This run uses the ASAP7 PDK with modified .lib files. The gates' delay, capacitance and power values were changed, so the results differ from those of the original ASAP7. The other PDK files (.lef, .gds, wire RC) are unchanged.

$ cat src/rtl/boe_tx.sv
// Byte-oriented frame transmitter: buffers up to MAX_LEN bytes, replays them with a length tag
// on the first byte, then holds an idle gap sized to the frame before accepting the next one.
module boe_tx #(
    parameter int MAX_LEN   = 6,
    parameter int GAP_EXTRA = 2
) (
    input  logic       clk,
    input  logic       rst,
    input  logic       in_valid,
    input  logic [7:0] in_data,
    input  logic       in_last,
    output logic       in_ready,
    output logic [2:0] data_num,
    output logic [7:0] data_out,
    output logic       busy,
    output logic [7:0] frame_cnt
);

    typedef enum logic [1:0] {LOAD, SEND, GAP} state_t;

    state_t     r_state;
    logic [2:0] r_len;
    logic [2:0] r_idx;
    logic [3:0] r_gap;
    logic [7:0] r_buf [MAX_LEN];
    logic       r_in_ready;
    logic [2:0] r_data_num;
    logic [7:0] r_data_out;
    logic       r_busy;
    logic [7:0] r_frame_cnt;

    logic w_accept;
    logic w_close;

    assign w_accept = (r_state == LOAD) && in_valid;
    assign w_close  = w_accept && (in_last || (r_len == 3'(MAX_LEN - 1)));

    assign in_ready  = r_in_ready;
    assign data_num  = r_data_num;
    assign data_out  = r_data_out;
    assign busy      = r_busy;
    assign frame_cnt = r_frame_cnt;

    always_ff @(posedge clk or negedge rst) begin
        if (!rst) begin
            r_state     <= LOAD;
            r_len       <= '0;
            r_idx       <= '0;
            r_gap       <= '0;
            r_in_ready  <= 1'b1;
            r_data_num  <= '0;
            r_data_out  <= '0;
            r_busy      <= 1'b0;
            r_frame_cnt <= '0;
            // NOTE: the buffer is reset as well, so a discarded frame never leaks into the next one.
            for (int i = 0; i < MAX_LEN; i++) r_buf[i] <= '0;
        end else begin
            case (r_state)
                LOAD: begin
                    if (w_accept) begin
                        r_buf[r_len] <= in_data;
                        r_len        <= r_len + 3'd1;
                        if (w_close) begin
                            r_state    <= SEND;
                            r_in_ready <= 1'b0;
                            r_busy     <= 1'b1;
                            r_data_num <= r_len + 3'd1;
                            // A one-byte frame closes before buf[0] is written, so forward the input.
                            r_data_out <= (r_len == 3'd0) ? in_data : r_buf[0];
                            r_idx      <= 3'd1;
                        end
                    end
                end
                SEND: begin
                    r_data_num <= '0;
                    if (r_idx == r_len) begin
                        r_state    <= GAP;
                        r_data_out <= '0;
                        r_gap      <= 4'(r_len) + 4'(GAP_EXTRA) - 4'd1;
                    end else begin
                        r_data_out <= r_buf[r_idx];
                        r_idx      <= r_idx + 3'd1;
                    end
                end
                GAP: begin
                    if (r_gap == 4'd0) begin
                        r_state     <= LOAD;
                        r_in_ready  <= 1'b1;
                        r_busy      <= 1'b0;
                        r_frame_cnt <= r_frame_cnt + 8'd1;
                        r_len       <= '0;
                        r_idx       <= '0;
                        for (int i = 0; i < MAX_LEN; i++) r_buf[i] <= '0;
                    end else begin
                        r_gap <= r_gap - 4'd1;
                    end
                end
                default: r_state <= LOAD;
            endcase
        end
    end

endmodule

$ cat config.mk
export PLATFORM = asap7
export DESIGN_NAME = boe_tx
export DESIGN_NICKNAME = d
export VERILOG_FILES = /design/src/rtl/boe_tx.sv
export SDC_FILE = /design/constraint.sdc
export NUM_CORES = 1
export LEC_CHECK = 0
export BUFFER_PORTS_ARGS = -buffer_cell BUFx2_ASAP7_75t_R
export CORE_MARGIN = 1
export CORE_UTILIZATION = 55
export CORNER = TC
export CTS_CLUSTER_DIAMETER = 30
export DETAILED_ROUTE_END_ITERATION = 10
export PLACE_DENSITY = 0.78
export SETUP_SLACK_MARGIN = 20.0
export SLEW_MARGIN = 10
export SYNTH_ARGS = -nofsm -noshare
export SYNTH_HDL_FRONTEND = slang
export SYNTH_SLANG_ARGS = --single-unit
export TC_NLDM_LIB_FILES = /design/modified/asap7sc7p5t_AO_RVT_TT_nldm_211120.lib /design/modified/asap7sc7p5t_INVBUF_RVT_TT_nldm_220122.lib /design/modified/asap7sc7p5t_OA_RVT_TT_nldm_211120.lib /design/modified/asap7sc7p5t_SIMPLE_RVT_TT_nldm_211120.lib /design/modified/asap7sc7p5t_SEQ_RVT_TT_nldm_220123.lib
export TNS_END_PERCENT = 50
$ cat constraint.sdc
# times in ps, capacitances in fF
create_clock -name clk -period 350 [get_ports clk]
set_input_delay 35 -clock clk [delete_from_list [all_inputs] [get_ports clk]]
set_output_delay 35 -clock clk [all_outputs]
set_load 0.5 [all_outputs]
$ cat asap7_excerpts/config.mk
# From asap7/config.mk (excerpt)
# A value set with ?= is a default, which the design's own settings replace.
export DONT_USE_CELLS          = *x1p*_ASAP7* *xp*_ASAP7*
export DONT_USE_CELLS          += SDF* ICG*
export IO_PLACER_H             ?= M4
export IO_PLACER_V             ?= M5
export PLACE_DENSITY ?= 0.60
export MIN_ROUTING_LAYER       ?= M2
export MIN_CLK_ROUTING_LAYER   ?= M4
export MAX_ROUTING_LAYER       ?= M7
$ cat asap7_excerpts/tech.lef
# From asap7/lef/asap7_tech_1x_201209.lef (excerpt)
LAYER M2
  TYPE ROUTING ;
  DIRECTION HORIZONTAL ;
  WIDTH 0.018 ;
  PITCH 0.045 0.036 ;
END M2
LAYER M3
  TYPE ROUTING ;
  DIRECTION VERTICAL ;
  PITCH 0.036 ;
  WIDTH 0.018 ;
END M3
LAYER M4
  TYPE ROUTING ;
  DIRECTION HORIZONTAL ;
  PITCH 0.048 ;
  WIDTH 0.024 ;
END M4
LAYER M5
  TYPE ROUTING ;
  DIRECTION VERTICAL ;
  PITCH 0.048 ;
  WIDTH 0.024 ;
END M5
LAYER M6
  TYPE ROUTING ;
  DIRECTION HORIZONTAL ;
  PITCH 0.064 ;
  WIDTH 0.032 ;
END M6
LAYER M7
  TYPE ROUTING ;
  DIRECTION VERTICAL ;
  PITCH 0.064 ;
  WIDTH 0.032 ;
  TYPE ROUTING ;
  DIRECTION VERTICAL ;
END M7
# From asap7/lef/asap7sc7p5t_28_R_1x_220121a.lef (excerpt)
SITE asap7sc7p5t
  CLASS CORE ;
  SIZE 0.054 BY 0.270 ;
END asap7sc7p5t
$ cat asap7_excerpts/setRC.tcl
# From asap7/setRC.tcl (excerpt)
# kohm/um and fF/um, for estimates until the routed wires are extracted.
set_layer_rc -layer M2 -resistance 4.62311E-02 -capacitance 1.84542E-01
set_layer_rc -layer M3 -resistance 3.63251E-02 -capacitance 1.53955E-01
set_layer_rc -layer M4 -resistance 2.03083E-02 -capacitance 1.89434E-01
set_layer_rc -layer M5 -resistance 1.93005E-02 -capacitance 1.71593E-01
set_layer_rc -layer M6 -resistance 1.18619E-02 -capacitance 1.76146E-01
set_layer_rc -layer M7 -resistance 1.25311E-02 -capacitance 1.47030E-01
set_wire_rc -signal -resistance 3.23151E-02 -capacitance 1.73323E-01
set_wire_rc -clock -resistance 5.13971E-02 -capacitance 1.44549E-01
$ cat asap7_excerpts/modified/cells.lib
/* modified .lib: these are not the original PDK's values */
/* Excerpt of the modified library that the flow read. It holds, for a selection of cell families,
   the type with the most instances after synthesis of the first run. It also covers part of the
   worst setup path after layout of the first run. Delay tables are given for some arcs of that
   path, cut to the rows and columns near its slews and loads. Where several tables fit an arc's
   edges, the slowest sets its delay; tables that set no delay on this path are left out. The other
   tables are samples, cut to their first index points. Units and nominal conditions, the same in
   each file, are given once. Everything else is left out. */
/* /design/modified/asap7sc7p5t_AO_RVT_TT_nldm_211120.lib (modified) */
library (asap7sc7p5t_AO_RVT_TT_nldm_211120) {
  delay_model : table_lookup;
  capacitive_load_unit (1,ff);
  leakage_power_unit : "1pW";
  time_unit : "1ps";
  voltage_unit : "1V";
  input_threshold_pct_fall : 50;
  input_threshold_pct_rise : 50;
  nom_voltage : 0.7;
  output_threshold_pct_fall : 50;
  output_threshold_pct_rise : 50;
  slew_lower_threshold_pct_fall : 10;
  slew_lower_threshold_pct_rise : 10;
  slew_upper_threshold_pct_fall : 90;
  slew_upper_threshold_pct_rise : 90;
  lu_table_template (delay_template_7x7_x1) {
    variable_1 : input_net_transition;
    variable_2 : total_output_net_capacitance;
  }
  cell (AO21x1_ASAP7_75t_R) {
    area : 0.08748;
    leakage_power () {
      value : 90.9998;
    }
    pin (Y) {
      direction : output;
      function : "(A1 * A2) + (B)";
      max_capacitance : 46.08;
      timing () {
        related_pin : "A1";
        timing_sense : positive_unate;
        timing_type : combinational;
        cell_rise (delay_template_7x7_x1) {
          index_1 ("5, 10");
          index_2 ("0.72, 1.44");
          values ( \
            "19.3528, 23.1512", \
            "20.6387, 24.4353" \
          );
        }
      }
    }
    pin (A1) {
      direction : input;
      capacitance : 0.633868;
    }
    pin (A2) {
      direction : input;
      capacitance : 0.649823;
    }
    pin (B) {
      direction : input;
      capacitance : 0.65064;
    }
  }
}
/* /design/modified/asap7sc7p5t_INVBUF_RVT_TT_nldm_220122.lib (modified) */
library (asap7sc7p5t_INVBUF_RVT_TT_nldm_211120) {
  lu_table_template (delay_template_7x7_x1) {
    variable_1 : input_net_transition;
    variable_2 : total_output_net_capacitance;
  }
  cell (BUFx2_ASAP7_75t_R) {
    area : 0.0729;
    leakage_power () {
      value : 144.612;
    }
    pin (Y) {
      direction : output;
      function : "A";
      max_capacitance : 92.16;
    }
    pin (A) {
      direction : input;
      capacitance : 0.657163;
    }
  }
  cell (BUFx3_ASAP7_75t_R) {
    area : 0.08748;
    pin (Y) {
      direction : output;
      function : "A";
      max_capacitance : 92.16;
      timing () {
        related_pin : "A";
        timing_sense : positive_unate;
        timing_type : combinational;
        cell_rise (delay_template_7x7_x1) {
          index_1 ("20, 40, 80");
          index_2 ("5.76, 11.52");
          values ( \
            "31.814, 41.0182", \
            "38.1488, 47.469", \
            "46.6786, 56.006" \
          );
        }
      }
    }
    pin (A) {
      direction : input;
      capacitance : 0.774396;
    }
  }
  cell (INVx1_ASAP7_75t_R) {
    area : 0.04374;
    leakage_power () {
      value : 29.1605;
    }
    pin (Y) {
      direction : output;
      function : "!A";
      max_capacitance : 46.08;
      timing () {
        related_pin : "A";
        timing_sense : negative_unate;
        timing_type : combinational;
        cell_rise (delay_template_7x7_x1) {
          index_1 ("5, 10");
          index_2 ("0.72, 1.44, 2.88");
          values ( \
            "10.8442, 15.4508, 24.4535", \
            "13.658, 18.237, 27.1813" \
          );
        }
      }
    }
    pin (A) {
      direction : input;
      capacitance : 0.588932;
    }
  }
}
/* /design/modified/asap7sc7p5t_OA_RVT_TT_nldm_211120.lib (modified) */
library (asap7sc7p5t_OA_RVT_TT_nldm_211120) {
  lu_table_template (delay_template_7x7_x1) {
    variable_1 : input_net_transition;
    variable_2 : total_output_net_capacitance;
  }
  power_lut_template (power_template_7x7_x1) {
    variable_1 : input_transition_time;
    variable_2 : total_output_net_capacitance;
  }
  cell (OA21x2_ASAP7_75t_R) {
    area : 0.10206;
    pin (Y) {
      direction : output;
      function : "(A1 * B) + (A2 * B)";
      max_capacitance : 92.16;
      timing () {
        related_pin : "B";
        timing_sense : positive_unate;
        timing_type : combinational;
        when : "(A1 * !A2)";
        cell_rise (delay_template_7x7_x1) {
          index_1 ("20, 40");
          index_2 ("1.44, 2.88");
          values ( \
            "22.2045, 25.4342", \
            "25.7798, 29.0487" \
          );
        }
      }
    }
    pin (A1) {
      direction : input;
      capacitance : 0.721089;
    }
    pin (A2) {
      direction : input;
      capacitance : 0.760358;
    }
    pin (B) {
      direction : input;
      capacitance : 0.74445;
    }
  }
  cell (OAI22x1_ASAP7_75t_R) {
    area : 0.1458;
    leakage_power () {
      value : 128.439;
    }
    pin (Y) {
      direction : output;
      function : "(!A1 * !A2) + (!B1 * !B2)";
      max_capacitance : 46.08;
      internal_power () {
        related_pin : "B2";
        when : "(!A1 * A2 * !B1)";
        rise_power (power_template_7x7_x1) {
          index_1 ("5, 10, 20");
          index_2 ("0.72, 1.44");
          values ( \
            "0.313962, 0.314647", \
            "0.308992, 0.309111", \
            "0.304805, 0.306459" \
          );
        }
      }
    }
    pin (A1) {
      direction : input;
      capacitance : 1.39135;
    }
    pin (A2) {
      direction : input;
      capacitance : 1.57066;
    }
    pin (B1) {
      direction : input;
      capacitance : 1.27237;
    }
    pin (B2) {
      direction : input;
      capacitance : 1.45833;
    }
  }
}
/* /design/modified/asap7sc7p5t_SIMPLE_RVT_TT_nldm_211120.lib (modified) */
library (asap7sc7p5t_SIMPLE_RVT_TT_nldm_211120) {
  lu_table_template (delay_template_7x7_x1) {
    variable_1 : input_net_transition;
    variable_2 : total_output_net_capacitance;
  }
  power_lut_template (power_template_7x7_x1) {
    variable_1 : input_transition_time;
    variable_2 : total_output_net_capacitance;
  }
  cell (AND2x2_ASAP7_75t_R) {
    area : 0.08748;
    leakage_power () {
      value : 101.854;
    }
    pin (Y) {
      direction : output;
      function : "(A * B)";
      max_capacitance : 92.16;
    }
    pin (A) {
      direction : input;
      capacitance : 0.507492;
    }
    pin (B) {
      direction : input;
      capacitance : 0.552638;
    }
  }
  cell (AND3x1_ASAP7_75t_R) {
    area : 0.08748;
    pin (Y) {
      direction : output;
      function : "(A * B * C)";
      max_capacitance : 46.08;
      timing () {
        related_pin : "C";
        timing_sense : positive_unate;
        timing_type : combinational;
        cell_rise (delay_template_7x7_x1) {
          index_1 ("20, 40, 80");
          index_2 ("1.44, 2.88, 5.76");
          values ( \
            "43.4617, 52.8721, 70.1118", \
            "47.8322, 57.384, 74.707", \
            "54.4383, 64.1677, 81.8438" \
          );
        }
      }
    }
    pin (A) {
      direction : input;
      capacitance : 0.619243;
    }
    pin (B) {
      direction : input;
      capacitance : 0.580666;
    }
    pin (C) {
      direction : input;
      capacitance : 0.579904;
    }
  }
  cell (NAND2x1_ASAP7_75t_R) {
    area : 0.08748;
    leakage_power () {
      value : 86.6737;
    }
    pin (Y) {
      direction : output;
      function : "(!A) + (!B)";
      max_capacitance : 46.08;
      timing () {
        related_pin : "A";
        timing_sense : negative_unate;
        timing_type : combinational;
        cell_rise (delay_template_7x7_x1) {
          index_1 ("5, 10");
          index_2 ("0.72, 1.44, 2.88");
          values ( \
            "8.71676, 11.2067, 16.0632", \
            "10.1577, 12.7294, 17.5696" \
          );
        }
      }
      internal_power () {
        related_pin : "B";
        rise_power (power_template_7x7_x1) {
          index_1 ("5, 10, 20");
          index_2 ("0.72, 1.44");
          values ( \
            "0.24043, 0.249994", \
            "0.230971, 0.238464", \
            "0.221614, 0.227316" \
          );
        }
      }
    }
    pin (A) {
      direction : input;
      capacitance : 1.30704;
    }
    pin (B) {
      direction : input;
      capacitance : 1.30724;
    }
  }
  cell (NOR2x1_ASAP7_75t_R) {
    area : 0.08748;
    leakage_power () {
      value : 80.4215;
    }
    pin (Y) {
      direction : output;
      function : "(!A * !B)";
      max_capacitance : 46.08;
      timing () {
        related_pin : "A";
        timing_sense : negative_unate;
        timing_type : combinational;
        cell_rise (delay_template_7x7_x1) {
          index_1 ("5, 10, 20");
          index_2 ("0.72, 1.44, 2.88");
          values ( \
            "11.5852, 15.0874, 21.9867", \
            "13.4621, 16.9919, 23.9271", \
            "16.4421, 20.3699, 27.3423" \
          );
        }
      }
    }
    pin (A) {
      direction : input;
      capacitance : 1.00136;
    }
    pin (B) {
      direction : input;
      capacitance : 1.01718;
    }
  }
  cell (OR3x1_ASAP7_75t_R) {
    area : 0.08748;
    leakage_power () {
      value : 62.2355;
    }
    pin (Y) {
      direction : output;
      function : "(A) + (B) + (C)";
      max_capacitance : 46.08;
      timing () {
        related_pin : "B";
        timing_sense : positive_unate;
        timing_type : combinational;
        cell_rise (delay_template_7x7_x1) {
          index_1 ("5, 10, 20");
          index_2 ("1.44, 2.88, 5.76, 11.52");
          values ( \
            "18.4306, 24.7883, 37.2535, 62.0307", \
            "20.3095, 26.6752, 39.1475, 63.9299", \
            "23.6381, 30.0198, 42.525, 67.355" \
          );
        }
      }
    }
    pin (A) {
      direction : input;
      capacitance : 0.656575;
    }
    pin (B) {
      direction : input;
      capacitance : 0.613899;
    }
    pin (C) {
      direction : input;
      capacitance : 0.614216;
    }
  }
  cell (TIEHIx1_ASAP7_75t_R) {
    area : 0.04374;
    leakage_power () {
      value : 1.04343;
    }
    pin (H) {
      direction : output;
      function : "1";
    }
  }
  cell (XNOR2x2_ASAP7_75t_R) {
    area : 0.16038;
    leakage_power () {
      value : 189.23;
    }
    pin (Y) {
      direction : output;
      function : "(A * B) + (!A * !B)";
      max_capacitance : 92.16;
    }
    pin (A) {
      direction : input;
      capacitance : 1.16719;
    }
    pin (B) {
      direction : input;
      capacitance : 1.12842;
    }
  }
  cell (XOR2x2_ASAP7_75t_R) {
    area : 0.16038;
    pin (Y) {
      direction : output;
      function : "(A * !B) + (!A * B)";
      max_capacitance : 92.16;
      timing () {
        related_pin : "B";
        timing_sense : negative_unate;
        timing_type : combinational;
        when : "A";
        cell_rise (delay_template_7x7_x1) {
          index_1 ("40, 80, 160");
          index_2 ("1.44, 2.88, 5.76");
          values ( \
            "39.6903, 43.1992, 49.1187", \
            "47.3215, 50.7685, 56.6836", \
            "58.191, 61.6621, 67.5874" \
          );
        }
      }
    }
    pin (A) {
      direction : input;
      capacitance : 1.105;
    }
    pin (B) {
      direction : input;
      capacitance : 1.16644;
    }
  }
}
/* /design/modified/asap7sc7p5t_SEQ_RVT_TT_nldm_220123.lib (modified) */
library (asap7sc7p5t_SEQ_RVT_TT_nldm_220123) {
  lu_table_template (delay_template_7x7) {
    variable_1 : input_net_transition;
    variable_2 : total_output_net_capacitance;
  }
  power_lut_template (passive_power_template_7x1) {
    variable_1 : input_transition_time;
  }
  cell (DFFASRHQNx1_ASAP7_75t_R) {
    area : 0.37908;
    leakage_power () {
      value : 262.585;
    }
    pin (QN) {
      direction : output;
      function : "IQN";
      max_capacitance : 46.08;
      timing () {
        related_pin : "CLK";
        timing_sense : non_unate;
        timing_type : rising_edge;
        cell_fall (delay_template_7x7) {
          index_1 ("20, 40");
          index_2 ("2.88, 5.76, 11.52");
          values ( \
            "72.3062, 85.7377, 107.359", \
            "77.9739, 91.4094, 113.046" \
          );
        }
      }
    }
    pin (CLK) {
      direction : input;
      capacitance : 0.476786;
      internal_power () {
        when : "(!D * !RESETN * !SETN * !QN)";
        rise_power (passive_power_template_7x1) {
          index_1 ("5, 10");
          values ( \
            "0.357799, 0.353905" \
          );
        }
      }
    }
    pin (D) {
      direction : input;
      capacitance : 0.578529;
    }
    pin (RESETN) {
      direction : input;
      capacitance : 0.761984;
    }
    pin (SETN) {
      direction : input;
      capacitance : 1.11183;
    }
    ff (IQN,IQNN) {
      clear : "!SETN";
      clocked_on : "CLK";
      next_state : "!D";
      preset : "!RESETN";
    }
  }
}
# results with the modified .lib
Cells and area after synthesis of the first run, for the excerpt's cell types.
Cells by type: DFFASRHQNx1 (number 81, total area 30.705 µm²); INVx1 (number 57, total area 2.493 µm²); NAND2x1 (number 45, total area 3.937 µm²); AO21x1 (number 36, total area 3.149 µm²); OAI22x1 (number 33, total area 4.811 µm²); BUFx2 (number 23, total area 1.677 µm²); OA21x2 (number 20, total area 2.041 µm²); AND2x2 (number 17, total area 1.487 µm²); AND3x1 (number 12, total area 1.050 µm²); NOR2x1 (number 10, total area 0.875 µm²); OR3x1 (number 8, total area 0.700 µm²); XNOR2x2 (number 6, total area 0.962 µm²); XOR2x2 (number 4, total area 0.642 µm²); BUFx3 (number 1, total area 0.087 µm²); TIEHIx1 (number 1, total area 0.044 µm²); types not in the excerpt (18) (number 73, total area 8.748 µm²); total (number 427, total area 63.408 µm²).

Cell delays on the worst setup path of the routed design of the first run. Loads are pin plus wire capacitance. Wire resistance can move a delay away from a plain table lookup.

Path kind: flip-flop to flip-flop. Launch clock arrival: 77.7 ps.

Arc by arc: DFFASRHQNx1 (arc CLK -> QN, edge in and out rise -> fall, input wire delay 0.0 ps, input slew 27.6 ps, load capacitance 5.36 fF, arc delay 85.6 ps, arrival at the output 163.3 ps); XOR2x2 (arc B -> Y, edge in and out fall -> rise, input wire delay 0.8 ps, input slew 56.3 ps, load capacitance 0.63 fF, arc delay 40.8 ps, arrival at the output 204.9 ps); OR3x1 (arc B -> Y, edge in and out rise -> rise, input wire delay 0.0 ps, input slew 9.1 ps, load capacitance 3.65 fF, arc delay 29.3 ps, arrival at the output 234.2 ps); AND3x1 (arc C -> Y, edge in and out rise -> rise, input wire delay 0.7 ps, input slew 39.8 ps, load capacitance 4.02 fF, arc delay 64.0 ps, arrival at the output 298.9 ps); BUFx3 (arc A -> Y, edge in and out rise -> rise, input wire delay 0.5 ps, input slew 62.0 ps, load capacitance 7.61 fF, arc delay 45.0 ps, arrival at the output 344.5 ps); OA21x2 (arc B -> Y, edge in and out rise -> rise, input wire delay 2.0 ps, input slew 34.5 ps, load capacitance 1.51 fF, arc delay 24.9 ps, arrival at the output 371.4 ps); OA21x2 (arc A1 -> Y, edge in and out rise -> rise, input wire delay 0.3 ps, input slew 11.4 ps, load capacitance 0.70 fF, arc delay 18.6 ps, arrival at the output 390.3 ps).

Data arrival time: 390.3 ps. Data required time: 412.2 ps. Slack: 21.9 ps.

# results with the modified .lib
==> results of run 1 <==
-- metrics by stage --
| step | setup WS, ps | power, W | util | hold WS [ps] |
|---|---|---|---|---|
| finish | 21.87 | 0.001650 | 0.6680 | 3.396 |
| global route | 19.38 | 0.001702 | 0.6680 | 4.803 |
| CTS | 16.25 | 0.001641 | 0.6654 | 4.799 |
| detailed placement | 12.55 | 0.001481 | 0.6410 | 57.79 |
| global placement | 19.01 | 0.001470 | 0.6410 | 57.58 |
| floorplan | 1.719 | 0.001350 | - | 8.332 |
-- layout make-up --
class / instances / area, sq um
clock buffers: 12 / 1.443
repair buffers: 75 / 6.255
tie cells: 81 / 3.543
flip-flops and latches: 81 / 30.71
well taps: 78 / 2.274
multi-input cells: 261 / 28.15
clock inverters: 3 / 0.1895
inverters: 59 / 2.639
fillers: 572 / 37.38
-- state kept, by name, summed over array words and instances, names as in the netlist --
name	flops
data_out	8
in_ready	1
r_state	2
busy	1
r_len	3
r_gap	4
r_idx	3
data_num	3
frame_cnt	8
r_buf	48
-- cell usage after synthesis (10+ instances only) --
library cell,count,area (sq um)
DFFASRHQNx1,81,30.71
INVx1,57,2.493
NAND2x1,45,3.937
AO21x1,36,3.149
OAI22x1,33,4.811
AO32x1,27,3.149
BUFx2,23,1.677
OA21x2,20,2.041
AND2x2,17,1.487
AND3x1,12,1.050
NOR2x1,10,0.8748
-- routing by layer --
metal,up-vias,global-route usage,wire (um)
M3,330,0.1885,617
M7,-,0,0
M1,1681,-,-
M6,0,0,0
M4,22,0.02490,150
M5,0,0.02093,20
M2,2534,0.2307,446
-- repair_timing --
| action | 4_1_cts | 5_1_grt |
|---|---|---|
| endpoints found under the setup margin | 36 | 49 |
| hold endpoints to repair | 62 | 0 |
| pin swaps | 1 | 1 |
| setup buffers | 3 | 3 |
| resized for setup | 0 | 2 |
| hold buffers | 10 | 0 |
-- path summary, 6_finish.rpt --
check                               endpoint  startpoint  slack [ps]  cells past startpoint
worst max-delay path             data_out[6]    r_len[1]          22                      6
worst min-delay path            frame_cnt[6]         rst           3                      2
worst max register to register   data_out[6]    r_len[1]          22                      6
worst min register to register     r_buf[13]   r_buf[13]          57                      1
max in group asynchronous           r_buf[4]         rst         238                      3
min in group clk                   r_buf[42]  in_data[2]          12                      3
-- layout by cell type (no fill, tap or decap), drive strengths merged, types with 7 or more instances in the layout --
cell type,instances
NOR2,11
BUF,87
AOI21,9
OAI21,7
INV,62
OAI22,33
AO32,27
TIEHI,81
OR3,8
AO21,37
NAND2,45
AND3,13
OA21,20
DFFASRHQN,81
OA211,9
AND2,17
-- report_power, final --
group / internal, W / switching [W] / leakage (nW) / total (W)
clock network: 0.0000671 / 0.0000933 / 2.00 / 0.000160
registers: 0.000557 / 0.000109 / 11.9 / 0.000666
logic: 0.000395 / 0.000429 / 27.9 / 0.000824
-- cell families (layout without fill, tap and decap cells) --
kind of cell              Yosys count  after routing  share of synthesized area
DFF                                81             81                     0.4842
AOI/OAI and AO/OA                 147            147                     0.2688
xor gates and xnor gates           10             10                    0.02529
and+or+nand+nor                   104            104                     0.1497
other                               1             81                  0.0006898
buffers and inverters              84            149                    0.07128
==> run_results.csv, run 1 <==
group,metric,value,unit
worst_setup_path,worstPathMaxFanout,8,
pwr,p_per_area,21940,nW/um^2
die,die-width,12.74,um
die,start_util,0.5632,
finish,drive_above_1_share,0.2745,
finish,fin_area,75.20,sq um
yosys,synth_ff_type,"DFFASRHQNx1",
run,cap_viol_max_count,0,
clock_network,clk_pin_slew,28,ps
die,dieArea,162.2,sq um
worst_setup_path,critPathTopFamily,"simple AND/OR/NAND/NOR gates",
yosys,syn_avg_cell_area,0.1485,sq um
clock_network,htreeDepth,3,
clock_network,cts_made_buffers,9,
finish,final_nets,580,
place,portBuffers,32,
finish,fin_cells,650,
hold_path,hold_path_class,"in -> async",
timing,finalCritPeriodShare,0.9375,
timing,tightest_slew,181.4,ps
finish,syn2layout_area_growth,18.60,%
timing,layout_min_cycle_time,328.1,ps
timing,drv_slew,0,
timing,setup_tns,0,ps
clock_network,clk_latency,79,ps
die,fp-row-count,39,
place,dpl.hpwl,910.8,um
yosys,synthArstFlopShare,1.000,
place,dpl.cell_count,619,
die,core_area,112.6,sq um
global_routing,grt_max_degree,49,
worst_setup_path,cp-start-kind,"flip-flop",
worst_setup_path,path_cells,"XOR2x2, OR3x1, AND3x1, BUFx3, OA21x2, OA21x2",
worst_setup_path,max_stage_delay,86,ps
worst_setup_path,path_buf_inv,1,
timing,rsz0062_at_grt,"yes",
pwr,ir_drop,10170,uV
worst_setup_path,crit_top_cell,"OA21x2",
clock_network,cts_tree,"built",
timing,fmax,3048,MHz
place,gp_congestion,0.5442,
detailed_routing,wire_per_inst,1.898,um
yosys,postSynthCellCount,427,
global_routing,grt_pass1_vias,4075,
yosys,yosys_warnings,1,
yosys,netlist_area,63.41,sq um
worst_setup_path,worstSetupPathType,"reg -> reg",
global_routing,grt_pass1_wl,2013,um
detailed_routing,dr.pass1.iters,4,
die,die_h,12.74,um
global_routing,globalRouteTotalUtil,0.09461,
timing,fin_skew,5.194,ps
yosys,ys_types,33,
detailed_routing,ant_nets,0,
detailed_routing,drt_iter0_drc,128,
detailed_routing,vias,4567,
clock_network,cts-root-buf,"BUFx4",
yosys,ys_seq_elements,81,
outcome,status,"finished clean",
timing,relSlewSlack,0.4331,
finish,antennaDiodeCount,0,
clock_network,clock_sinks,81,
detailed_routing,drc,0,
worst_setup_path,crit_slowest_cell,"DFFASRHQNx1",
timing,setup_viol,0,
detailed_routing,viasPerCell,7.026,
timing,hold_viol_final,0,
pwr,leakagePower,41.85,nW
yosys,yosysSeqAreaShare,0.4842,
place,placed_cell_area,72.17,sq um
worst_setup_path,crit_path_end_kind,"flip-flop",
clock_network,cts_buffer_depth,2,
worst_setup_path,critPathArrivalTime,390,ps
global_routing,grt_overflow_total,0,
die,ios,33,
worst_setup_path,cp.required,412,ps
detailed_routing,routed_wl,1234,um
(Power assumes the default switching activity.)
==> run 2, diff against run 1 <==
Settings changed: ABC_AREA set to 1, CORE_UTILIZATION 55 to 44, PLACE_DENSITY 0.78 to 0.65, SETUP_SLACK_MARGIN 20.0 to 5.0.
# results with the modified .lib
==> run_results.csv, run 2 <==
group,metric,value,unit
yosys,synth_ff_type,"DFFASRHQNx1",
die,core_area,170.1,sq um
global_routing,grt_pass1_wl,2379,um
timing,fin_skew,6.023,ps
worst_setup_path,crit_slowest_cell,"DFFASRHQNx1",
yosys,synth_comb_area_leader,"compound AO/OA/AOI/OAI gates",
clock_network,clk_latency,82,ps
place,gp_congestion,0.5334,
pwr,p_sw_frac,0.4887,
place,dpl.cell_count,765,
yosys,synth-compound-area-share,0.2932,
global_routing,globalRouteTotalUtil,0.08181,
worst_setup_path,worstSetupPathType,"reg -> reg",
finish,utilization,0.5126,
die,die_h,15.15,um
place,portBuffers,32,
finish,antennaDiodeCount,0,
die,die-width,15.15,um
finish,top_register,"r_buf",
yosys,syn_avg_cell_area,0.1364,sq um
yosys,synth_adder_area_share,0,
global_routing,grt_overflow_total,0,
clock_network,htreeDepth,3,
clock_network,cts_made_buffers,9,
worst_setup_path,max_stage_delay,97,ps
timing,relSlewSlack,0.4383,
yosys,synth_commonest_cells,"OAI21x1 (141), DFFASRHQNx1 (81), INVx1 (80), NOR2x1 (71), NAND2x1 (50)",
yosys,synthSimpleGateAreaFrac,0.1880,
timing,setup_viol,0,
detailed_routing,vias,4985,
run,cap_viol_max_count,0,
timing,rsz0062_at_grt,"no",
detailed_routing,drc,0,
clock_network,clock_sinks,81,
worst_setup_path,worstPathMaxFanout,52,
pwr,power.internal,0.0009766,W
worst_setup_path,cp-start-kind,"flip-flop",
finish,final_common_cell,"OAI21x1",
finish,final_cell_mix,"OAI21x1 (141), DFFASRHQNx1 (81), TIEHIx1 (81)",
clock_network,cts_buffer_depth,2,
timing,finalCritPeriodShare,0.9583,
place,placed_cell_area,85.02,sq um
clock_network,cts-root-buf,"BUFx4",
yosys,yosysTopAreaCell,"DFFASRHQNx1",
pwr,seqPwrFrac,0.317,
yosys,ys_types,28,
global_routing,grt_pass1_vias,4667,
timing,worst_hold_slack,4.648,ps
yosys,yosys_warnings,1,
finish,final_nets,696,
timing,fmax,2982,MHz
yosys,netlist_area,76.09,sq um
pwr,p_per_area,21910,nW/um^2
yosys,synthXorXnorAreaFrac,0.02318,
clock_network,clk_pin_slew,32,ps
yosys,ys_top_cells_by_area,"DFFASRHQNx1 (40%), OAI21x1 (22%), NOR2x1 (8.2%)",
die,ios,33,
detailed_routing,wire_per_inst,1.842,um
die,dieArea,229.5,sq um
yosys,postSynthCellCount,558,
global_routing,grt_max_degree,53,
finish,fin_area,87.17,sq um
pwr,leakagePower,49.46,nW
timing,setup_tns,0,ps
finish,fin_cells,785,
detailed_routing,ant_nets,0,
timing,hold_viol_final,0,
finish,syn2layout_area_growth,14.56,%
detailed_routing,viasPerCell,6.350,
detailed_routing,routed_wl,1446,um
worst_setup_path,crit_path_end_kind,"flip-flop",
worst_setup_path,regToRegSetupSlack,15,ps
detailed_routing,dr.pass1.iters,3,
die,start_util,0.4474,
pwr,combPwrFrac,0.589,
worst_setup_path,cp.required,411,ps
worst_setup_path,path_cells,"NAND2x2, INVx4, NAND2x2, INVx8, AOI21x1, BUFx24, OAI21x1, OAI21x1",
place,dpl.hpwl,1129,um
yosys,ys_seq_elements,81,
worst_setup_path,critPathArrivalTime,396,ps
yosys,synthArstFlopShare,1.000,
yosys,yosysSeqAreaShare,0.4035,
yosys,post-synth-top-area-fraction,0.4035,
outcome,status,"finished clean",
detailed_routing,drt_iter0_drc,114,
hold_path,hold_path_class,"in -> reg",
clock_network,cts_tree,"built",
finish,largest_register_ffs,48,
finish,num-fill-cells,900,
timing,tightest_slew,179.7,ps
timing,drv_slew,0,
pwr,p_clk_frac,0.094,
timing,layout_min_cycle_time,335.4,ps
die,fp-row-count,48,
pwr,ir_drop,7654,uV
pwr,power.net_switching,0.0009333,W
yosys,synth.most_common_cell,"OAI21x1",
finish,drive_above_1_share,0.2017,
[run 2: worst paths after layout]
path | startpoint | endpoint | cells past startpoint
setup / recovery | r_state[1] | r_buf[13] | 8
hold / removal | in_data[3] | data_out[3] | 5
setup reg to reg | r_state[1] | r_buf[13] | 8
hold reg to reg | busy | busy | 1
max in group asynchronous | rst | r_buf[17] | 4
min in group asynchronous | rst | data_out[3] | 3
[run 2: kinds of logic after synthesis]
kind of cell           after synthesis
AND/OR/NAND/NOR                    151
buffers and inverters              119
XOR/XNOR                            11
flip-flops                          81
AO/OA/AOI/OAI                      195
other                                1
[run 2: power groups by stage]
stage	registers, W	logic, W	clock network (W)
floorplan	0.000600	0.00101	0
global placement	0.000617	0.00112	0
detailed placement	0.000619	0.00113	0
CTS	0.000607	0.00113	0.000183
global route	0.000614	0.00118	0.000192
finish	0.000606	0.00112	0.000180
[run 2: timing repair]
item,in CTS,in global routing
hold buffers,4,0
setup buffers,0,0
hold endpoints to repair,39,0
resized for setup,0,0
[run 2: final cells by class]
class / count / area [sq um] / share of cell area
sequential: 81 / 30.71 / 0.3522
tap: 96 / 2.799 / 0.03211
multi-input combinational: 357 / 38.37 / 0.4402
clock inverter: 4 / 0.3353 / 0.003847
inverter: 94 / 4.505 / 0.05168
tie: 81 / 3.543 / 0.04064
timing repair buffer: 60 / 5.380 / 0.06172
clock buffer: 12 / 1.531 / 0.01756
[run 2: per-stage QoR]
stage | power [W] | worst slack (ps)
floorplan | 0.001611 | 6.845
global placement | 0.001736 | 27.77
detailed placement | 0.001747 | 25.98
CTS | 0.001921 | 21.97
global route | 0.001985 | 8.956
finish | 0.001910 | 14.60
[run 2: worst max-delay path, delay by kind of cell, from the launching register on]
family                 cells  cell delay [ps]
AND/OR/NAND/NOR            2               52
flip-flops                 1               97
buffers and inverters      3               84
AO/OA/AOI/OAI              3               57
[run 2: per-layer routing]
layer	up-vias	track usage	routed length, um
M7	-	0	0
M6	0	0	0
M5	0	0.02208	29
M4	34	0.01466	95
M3	212	0.1613	714
M2	2792	0.2016	606
M1	1947	-	-
